File: src/rtl/fetch.sv
// fetch: instruction fetch register.
// Captures one program-memory byte per fetch phase and presents it as an
// opcode nibble and an operand nibble. The value is held through the execute
// phase.
//
// Ports
//   clk          in   1  system clock, rising-edge active
//   reset        in   1  asynchronous active-low reset (0 = clear)
//   programByte  in   8  byte from program memory: [7:4] opcode, [3:0] operand
//   phase        in   1  0 = fetch (load), 1 = execute (hold)
//   instruction  out  4  registered opcode nibble
//   operand      out  4  registered operand nibble
module fetch (
  input  logic       clk,
  input  logic       reset,
  input  logic [7:0] programByte,
  input  logic       phase,
  output logic [3:0] instruction,
  output logic [3:0] operand
);

  logic [7:0] fetch_reg;

  // A single 8-bit register keeps both nibbles in lockstep. programByte is
  // only sampled when phase is 0, so X/Z on it during execute never reaches
  // the register.
  always_ff @(posedge clk or negedge reset) begin
    if (!reset) begin
      fetch_reg <= '0;
    end else if (!phase) begin
      fetch_reg <= programByte;
    end
  end

  assign instruction = fetch_reg[7:4];
  assign operand     = fetch_reg[3:0];

endmodule

File: config.mk
export PLATFORM = ihp-sg13g2
export DESIGN_NAME = fetch
export DESIGN_NICKNAME = d
export VERILOG_FILES = /design/src/rtl/fetch.sv
export SDC_FILE = /design/constraint.sdc
export NUM_CORES = 1
export LEC_CHECK = 0
export ABC_AREA = 1
export ABC_CLOCK_PERIOD_IN_PS = 800
export BUFFER_PORTS_ARGS = -buffer_cell sg13g2_buf_2
export CORE_AREA = 30 30 93 96
export CTS_CLUSTER_DIAMETER = 120
export DETAILED_ROUTE_END_ITERATION = 10
export DIE_AREA = 0 0 123 126
export SYNTH_ARGS = -nofsm -noshare
export SYNTH_HDL_FRONTEND = slang
export SYNTH_SLANG_ARGS = --single-unit
File: constraint.sdc
create_clock -name clk -period 0.8 [get_ports clk]
set_clock_uncertainty 0.15 [all_clocks]
set_input_delay 0.08 -clock clk [delete_from_list [all_inputs] [get_ports clk]]
set_output_delay 0.08 -clock clk [all_outputs]
set_load 0.01 [all_outputs]
==> summary.md, run 1 <==
| Metric | Value |
|---|---|
| Nets | 77 |
| R2r setup slk | 0.24 ns |
| CP startpoint kind | primary input |
| PnR worst setup slack | 0.0697 ns |
| Placed insts | 52 |
| CP Class | in2reg |
| Flops & latches, synth | 8 |
| Largest net degree at the start of global routing | 9 |
| Synth unique cells | 5 |
| Crit path DAT | 0.62 ns |
| Core Util, Final | 25.4% |
| Final Hold Viols | 0 |
| RSZ-0062 raised after global routing | false |
| R2r endpoint | fetch_reg[4] |
| Number of global-route vias before repair | 362 |
| CP Cell Sequence | buf_2 -> dlygate4sd3_1 -> nand2_1 -> nand2_2 |
| CTS sink count | 8 |
| N_taps | 0 |
| Synth top area share | 55.7% |
| WL Metal2 | 882 microns |
| Max VDD drop | 6.12 mV |
| Final ANT Viol Nets | 0 |
| Post-route DRC | 0 |
| Slew @ Worst Pin | 0.117 ns |
| HPWL Detailed | 1.39 mm |
| Full die area | 15,500 sq um |
| Post-CTS setup buffers | 0 |
| Required @ worst endpoint | 0.69 ns |
| Routed vias | 280 |
| Max-fanout violation count | 0 |
| Synthesized instance count | 34 |
| Slew margin rel. | 95.3% |
| Initial antenna violation count | 0 |
| Number of flip-flops in the largest register | 8 |
| Die Height | 126 microns |
| Drt wl/cell | 25.8 microns |
| Layout Cells excl Fill | 64 |
| Pre-antenna DRT Iters | 2 |
| Starting density of the core | 17.6% |
| Leading post-synthesis cells by cell area | dfrbpq_1 56%, nand2_2 25%, nand2_1 8.2% |
| Share of cells above drive strength 1 | 60.9% |
| Setup TNS | 0 ns |
| Crit path buf inv count | 2 |
| Clock Root Buffer | buf_2 |
| Fmax | 1.37 GHz |
| Global Route Usage Sum | 1.58% |
| YS warnings | 1 |
| Kind of end point of the critical path | register |
| Setup violators final | 0 |
| Post-layout power | 874 uW |
| H-tree levels | 1 |
| Tmin final | 0.730 ns |
| R2r startpoint | fetch_reg[4] |
| Largest area contributor in the netlist | dfrbpq_1 |
| Syn nets | 45 |
| Stages on worst setup path | 4 |
| Antenna cells | 0 |
| Sequential area share after synthesis | 55.7% |
| First-pass GRT wire length | 2.45 mm |
| Layout area overhead | 44.8% |
| Crit-path slowest cell | dlygate4sd3_1 |
| Initial drt markers | 8 |
| Status | complete, no violations |
| R2R depth | 2 |
| I/O Pins | 19 |
| Period utilisation layout | 91.3% |
| Synth Cell Area | 704 sq um |
| GPL Wtd Cong | 0.508 |
| Clock buffer depth | 2 |
| Final slew viol count | 0 |
| HP Class | in2async |
| Delay of the slowest critical-path stage | 0.38 ns |
| Routed WL | 1.65 mm |
| Max-cap viol count | 0 |
| Rows | 17 |
| CTS Buf Count | 3 |
| Input/output buffers | 18 |
| Leakage power | 0.194 uW |
| Clk slew on worst S/H paths | 0.05 ns |
| Core area | 4010 sq um |
| Post-synthesis area per instance | 20.7 sq um |
| CTS tree | built |
| Via density | 4.38 |
| CP top delay family | buffers and inverters |
| Insertion delay to the later sink of the worst-skew pair | 0.15 ns |
| Die W | 123 microns |
| Pwr/cell area | 857 nW/um^2 |
| Metal4 WL post-DR | 0 microns |
| Worst-path maximum fanout | 2 |
| Routed wl Metal3 | 767 microns |
| Post-place setup slack | 0.174 ns |
| Overflow after GRT | 0 |
## cells in the mapped netlist (all sizes together)
cell and count:
buf 1, nand2 24, dfrbpq 8, inv 1
## power breakdown
part | total (uW) | switching [uW] | internal (uW)
Sequential | 582 | 9.87 | 572
Clock | 156 | 81.6 | 74.1
Combinational | 136 | 59.4 | 76.7
Total | 874 | 151 | 723
## through the flow
step	hold slack [ns]	area [sq um]
4_1_cts	0.0332	1020
5_1_grt	0.0259	1020
3_3_place_gp	0.0921	846
6_report	0.0345	1020
3_5_place_dp	0.0944	846
2_1_floorplan	0.0225	704
## layer usage
| layer | GRT usage [%] | vias to the layer above | part of all wire [%] |
|---|---|---|---|
| Metal5 | 0 | - | 0 |
| Metal4 | 0 | 0 | 0 |
| Metal3 | 2.99 | 0 | 46 |
| Metal2 | 3.38 | 109 | 53 |
| Metal1 | - | 171 | - |
## layout make-up
class / count / area (sq um)
inverters: 1 / 34.5
multi-input cells: 24 / 232
flip-flops and latches: 8 / 392
clock buffers: 3 / 27.2
fillers: 286 / 2990
repair buffers: 28 / 334
## what timing repair did
item / 4_1_cts / 5_1_grt
gates resized for setup: 0 / 0
hold buffers: 9 / 0
hold endpoints to repair: 8 / 0
## kinds of logic (layout without fill, tap and decap cells)
logic type / after synthesis / after routing / synth area share [%]
AND/OR/NAND/NOR: 24 / 24 / 33.0
flip-flops: 8 / 8 / 55.7
buffers and inverters: 2 / 32 / 11.3
## cell usage in the layout, fill, tap and decap left out
| cell type | n |
|---|---|
| inv_16 | 1 |
| buf_2 | 21 |
| dlygate4sd3_1 | 9 |
| nand2_1 | 8 |
| nand2_2 | 16 |
| dfrbpq_1 | 8 |
| buf_8 | 1 |
## worst max-delay path by stage
stage                     slack, ns      endpoint          from
final                          0.07  fetch_reg[2]         phase
after CTS                      0.08  fetch_reg[2]         phase
after global routing           0.06  fetch_reg[2]         phase
after floorplan                0.25  fetch_reg[0]  fetch_reg[0]
after global placement         0.18  fetch_reg[6]         phase
after detailed placement       0.17  fetch_reg[4]         phase
Power figures use the tool's default switching activity.
==> inputs of run 2 (changes only) <==
--- a/config.mk
+++ b/config.mk
@@ -5,8 +5,7 @@
 export SDC_FILE = /design/constraint.sdc
 export NUM_CORES = 1
 export LEC_CHECK = 0
-export ABC_AREA = 1
-export ABC_CLOCK_PERIOD_IN_PS = 800
+export ABC_CLOCK_PERIOD_IN_PS = 870
 export BUFFER_PORTS_ARGS = -buffer_cell sg13g2_buf_2
 export CORE_AREA = 30 30 93 96
 export CTS_CLUSTER_DIAMETER = 120
==> constraint.sdc (replaced) <==
create_clock -name clk -period 0.87 [get_ports clk]
set_clock_uncertainty 0.15 [all_clocks]
set_input_delay 0.087 -clock clk [delete_from_list [all_inputs] [get_ports clk]]
set_output_delay 0.087 -clock clk [all_outputs]
set_load 0.01 [all_outputs]
==> run 2 against run 1 <==
Effect of this change: worst hold slack better by 0.0022 ns; power is 9.8% lower; synthesized area is 17% lower; critical path depth is 1 lower; sequential power is 7.4% lower; first-iteration DRC count is 50% lower; cell area is 16% lower; utilization is 4.0 points lower; cell count is 30% lower; clock power is 8% lower; largest cell class unchanged; highest routed layer unchanged.
==> summary.md, run 2 <==
| Metric | Value |
|---|---|
| Status | complete, no violations |
| RSZ-0062 raised after global routing | false |
| Main flop type after synthesis | dfrbpq_1 |
| GPL Wtd Cong | 0.527 |
| Setup TNS | 0 ns |
| Routed WL | 1.48 mm |
| Starting density of the core | 14.5% |
| Crit path DAT | 0.63 ns |
| Synth top area share | 67.3% |
| CP startpoint kind | primary input |
| R2r startpoint | fetch_reg[4] |
| CTS tree | built |
| Slew @ Worst Pin | 0.118 ns |
| Flops & latches, synth | 8 |
| Switch share | 15.5% |
| Setup violators final | 0 |
| Syn nets | 28 |
| Share of cells above drive strength 1 | 46.7% |
| Initial antenna violation count | 0 |
| Worst-path maximum fanout | 1 |
| Global Route Usage Sum | 1.51% |
| Commonest non-fill, non-tap cells in the layout | 21 x buf_2, 8 x mux2_1, 8 x dfrbpq_1, 8 x dlygate4sd3_1 |
| H-tree levels | 1 |
| Combinational share of power | 13.5% |
| N_taps | 0 |
| CP Capture Point | fetch_reg[7] |
| WHS | 0.0367 ns |
| Insertion delay to the later sink of the worst-skew pair | 0.15 ns |
| Overflow after GRT | 0 |
| Post-route DRC | 0 |
| Post-layout power | 788 uW |
| Pwr/cell area | 918 nW/um^2 |
| Placed cell area | 700 sq um |
| Slew margin rel. | 95.3% |
| Final instance area | 858 sq um |
| First-pass GRT wire length | 2.25 mm |
| Clock power share | 18.1% |
| Synth Cell Area | 582 sq um |
| Max-cap viol count | 0 |
| Synthesized instance count | 17 |
| Routed vias | 220 |
| Post_cts resized | 0 |
| Nets | 58 |
| R2R depth | 1 |
| Leakage power | 0.202 uW |
| Clk slew on worst S/H paths | 0.05 ns |
| Flop pwr share | 68.4% |
| Multi-input gate area | 145 sq um |
| CTS Buf Count | 3 |
| CTS sink count | 8 |
| Final ANT Viol Nets | 0 |
| Kind of end point of the critical path | register |
| Sequential area share after synthesis | 67.3% |
| Initial drt markers | 4 |
| Critical path launch point | programByte[7] |
| Switching power | 122 uW |
| Final slew viol count | 0 |
| Pre-antenna DRT Iters | 2 |
| I/O Pins | 19 |
| Post-synthesis area per instance | 34.3 sq um |
| Number of flip-flops in the largest register | 8 |
| Tmin final | 0.743 ns |
| Fmax | 1.35 GHz |
| Full die area | 15,500 sq um |
| Hold_buf cts | 8 |
| Rows | 17 |
| R2r setup slk | 0.31 ns |
| Largest area contributor in the netlist | dfrbpq_1 |
| Layout area overhead | 47.4% |
| Die Height | 126 microns |
| Fillers | 287 |
| Period utilisation layout | 85.4% |
| Commonest cells post-synth | 8 x dfrbpq_1, 8 x mux2_1, 1 x buf_16 |
| Clock buffer depth | 2 |
| Max VDD drop | 4.52 mV |
| Max-fanout violation count | 0 |
| Register area | 392 sq um |
| Leading post-synthesis cells by cell area | dfrbpq_1 67%, mux2_1 25%, buf_16 7.8% |
| Core area | 4010 sq um |
| Drt wl/cell | 32.8 microns |
| Most common cell after layout, fill and taps aside | buf_2 |
| Post-CTS setup buffers | 0 |
| Antenna cells | 0 |
| Final Hold Viols | 0 |
| YS warnings | 1 |
| Required @ worst endpoint | 0.76 ns |
| Synth unique cells | 3 |
| Via density | 4.89 |
| Clock Root Buffer | buf_2 |
| Largest net degree at the start of global routing | 9 |
| HP Class | in2async |
| Die W | 123 microns |
| R2r endpoint | fetch_reg[4] |
| CP Class | in2reg |
| Input/output buffers | 18 |
| HPWL Detailed | 1.26 mm |
| Int Pwr | 666 uW |
| Number of global-route vias before repair | 284 |
run 2: changes by cell type after synthesis, sizes merged:
| cell | delta |
|---|---|
| nand2 | -24 |
| mux2 | +8 |
| inv | -1 |
run 2: cell type report:
class	instances	share of cell area, %
clock buffers	3	3.17
multi-input cells	8	16.9
flip-flops and latches	8	45.7
repair buffers	26	34.2
run 2: how the worst min path moves through the flow:
stage	end	cells after the start	slack [ns]
2_1_floorplan	fetch_reg[0]	0	0.03
3_3_place_gp	fetch_reg[0]	2	0.13
3_5_place_dp	fetch_reg[1]	2	0.13
4_1_cts	fetch_reg[0]	1	0.04
5_1_grt	fetch_reg[5]	1	0.03
6_report	fetch_reg[5]	1	0.04
run 2: worst max-delay path: stages:
cell and delay, ns:
dlygate4sd3_1 0.37, buf_2 0.08, mux2_1 0.10
run 2: cells by family after synthesis:
kind of cell	count (synthesis)	share of synthesized area, %
multiplexers	8	24.9
buffers and inverters	1	7.79
flip-flops	8	67.3
run 2: power groups by stage:
stage | Combinational (uW) | Clock, uW | Sequential (uW)
2_1_floorplan | 35.4 | 0 | 551
3_3_place_gp | 87.4 | 0 | 544
3_5_place_dp | 88.1 | 0 | 546
4_1_cts | 111 | 149 | 540
5_1_grt | 117 | 169 | 541
6_report | 106 | 143 | 539
run 2: through the flow:
stage	utilization, %	instances	worst slack (ns)
2_1_floorplan	-	17	0.313
3_3_place_gp	17.5	34	0.197
3_5_place_dp	17.5	34	0.191
4_1_cts	21.4	45	0.129
5_1_grt	21.4	45	0.132
6_report	21.4	45	0.127
run 2: per-layer routing:
metal   routed length, microns  up-vias  global-route usage (%)
Metal3                     783        0                    2.97
Metal5                       0        -                       0
Metal2                     693       98                    3.08
Metal1                       -      122                       -
Metal4                       0        0                       0
==> inputs of run 3 (changes only) <==
--- a/config.mk
+++ b/config.mk
@@ -11,6 +11,7 @@
 export CTS_CLUSTER_DIAMETER = 120
 export DETAILED_ROUTE_END_ITERATION = 10
 export DIE_AREA = 0 0 123 126
+export SETUP_SLACK_MARGIN = 0.3
 export SYNTH_ARGS = -nofsm -noshare
 export SYNTH_HDL_FRONTEND = slang
 export SYNTH_SLANG_ARGS = --single-unit
==> run 3 against run 2 <==
Effect of this change: combinational power about the same; sequential power about the same; worst hold slack got worse by 0.062 ns; power decreased by 0.71%; critical path depth unchanged; routed wire length increased by 1.4%; utilization decreased by 1.6 points; largest power group unchanged; setup slack improved by 0.066 ns; register-to-register slack got worse by 0.12 ns; cell count increased by 2.2%; the flow now finishes with violations (hold timing); first-iteration DRC count decreased by 100%.
==> summary.md, run 3 (synthesis results as in run 2) <==
| Metric | Value |
|---|---|
| Status | finished, violations left |
| Failing checks | hold timing |
| Routed WL | 1.50 mm |
| CP Cell Sequence | buf_1 -> buf_2 -> mux2_1 |
| N_taps | 0 |
| Post-route DRC | 0 |
| WHS | -0.0257 ns |
| Min-delay src | programByte[1] |
| Pre-antenna DRT Iters | 1 |
| Clock Root Buffer | buf_2 |
| Die Height | 126 microns |
| Insertion delay to the later sink of the worst-skew pair | 0.15 ns |
| Drt wl/cell | 32.5 microns |
| Overflow after GRT | 0 |
| RSZ-0062 raised after global routing | true |
| Nets | 59 |
| Fillers | 290 |
| CP Class | reg2reg |
| H-tree levels | 1 |
| Commonest non-fill, non-tap cells in the layout | 22 x buf_2, 8 x mux2_1, 8 x dfrbpq_1, 8 x buf_1 |
| Initial drt markers | 0 |
| GPL Wtd Cong | 0.527 |
| Delay of the slowest critical-path stage | 0.18 ns |
| Required @ worst endpoint | 0.76 ns |
| Global Route Usage Sum | 1.49% |
| Max VDD drop | 3.80 mV |
| Final slew viol count | 0 |
| Register area | 392 sq um |
| Via density | 4.65 |
| Layout area overhead | 36.4% |
| Slew @ Worst Pin | 0.118 ns |
| Starting density of the core | 14.5% |
| Clk slew on worst S/H paths | 0.04 ns |
| R2r startpoint | fetch_reg[7] |
| CTS Buf Count | 3 |
| CTS sink count | 8 |
| Full die area | 15,500 sq um |
| Share of cells above drive strength 1 | 47.8% |
| Final ANT Viol Nets | 0 |
| Setup TNS | 0 ns |
| Largest net degree at the start of global routing | 9 |
| Initial antenna violation count | 0 |
| Leakage power | 0.204 uW |
| Number of global-route vias before repair | 262 |
| Antenna cells | 0 |
| Tmin final | 0.677 ns |
| Crit path DAT | 0.57 ns |
| Final Hold Viols | 8 |
| HP Class | in2reg |
| Routed vias | 214 |
| HPWL Detailed | 1.26 mm |
| Setup violators final | 0 |
| Rows | 17 |
| Core area | 4010 sq um |
| Kind of end point of the critical path | register |
| First-pass GRT wire length | 2.15 mm |
| Multi-input gate area | 145 sq um |
| Input/output buffers | 18 |
| Slew margin rel. | 95.3% |
| Die W | 123 microns |
| CTS tree | built |
| Crit-path slowest cell | dfrbpq_1 |
| I/O Pins | 19 |
| Critical path launch point | fetch_reg[7] |
| Max-cap viol count | 0 |
| Number of flip-flops in the largest register | 8 |
| Fmax | 1.48 GHz |
| Most common cell after layout, fill and taps aside | buf_2 |
| CP startpoint kind | register |
| Worst-path maximum fanout | 2 |
| Pwr/cell area | 984 nW/um^2 |
| Post-layout power | 782 uW |
| Clock buffer depth | 2 |
| Max-fanout violation count | 0 |
| Period utilisation layout | 77.8% |
==> run 3: cell types whose count changed in the layout (fill, tap and decap cells not counted) <==
cell,change
buf_1,+8
dlygate4sd3_1,-8
buf_2,+1
==> run 3: stage by stage <==
stage | cells | instance area [sq um] | utilization, % | worst slack, ns | hold WS (ns)
2_1_floorplan | 17 | 582 | - | 0.313 | 0.0340
3_3_place_gp | 34 | 700 | 17.5 | 0.197 | 0.130
3_5_place_dp | 34 | 700 | 17.5 | 0.191 | 0.131
4_1_cts | 44 | 778 | 19.4 | 0.193 | -0.0336
5_1_grt | 46 | 795 | 19.8 | 0.160 | -0.0441
6_report | 46 | 795 | 19.8 | 0.193 | -0.0257
==> run 3: worst paths after layout <==
kind,end,cells after the start,slack (ns)
max,fetch_reg[7],3,0.19
min reg2reg,fetch_reg[0],1,0.17
min,fetch_reg[1],2,-0.03
max reg2reg,fetch_reg[7],3,0.19
min in group asynchronous,fetch_reg[5],1,0.04
max in group asynchronous,fetch_reg[2],1,0.51
==> run 3: per-layer routing <==
metal   GRT usage, %  up-vias  wire length, microns
Metal5             0        -                     0
Metal4             0        0                     0
Metal3          2.93        0                   795
Metal1             -      124                     -
Metal2          3.05       90                   701
==> run 3: area by class of cell <==
| class | instances | share of cell area, % |
|---|---|---|
| multi-input combinational | 8 | 18.3 |
| clock buffer | 3 | 3.42 |
| timing repair buffer | 27 | 29.0 |
| sequential | 8 | 49.3 |
==> run 3: power by group <==
part	switching [uW]	total, uW	internal, uW
clock	73.2	141	68.0
sequential	9.13	537	528
combinational	40.9	104	63.1
==> run 3: timing repair <==
action,in CTS,in global routing
resized for setup,0,1
hold endpoints to repair,8,8
endpoints found under the setup margin,8,16
pin swaps,0,0
setup buffers,7,2
==> run 3: critical path: cells and delay by family, from the launching register on <==
kind | cells | cell delay (ns)
buffers and inverters | 2 | 0.14
DFF | 1 | 0.18
muxes | 1 | 0.10
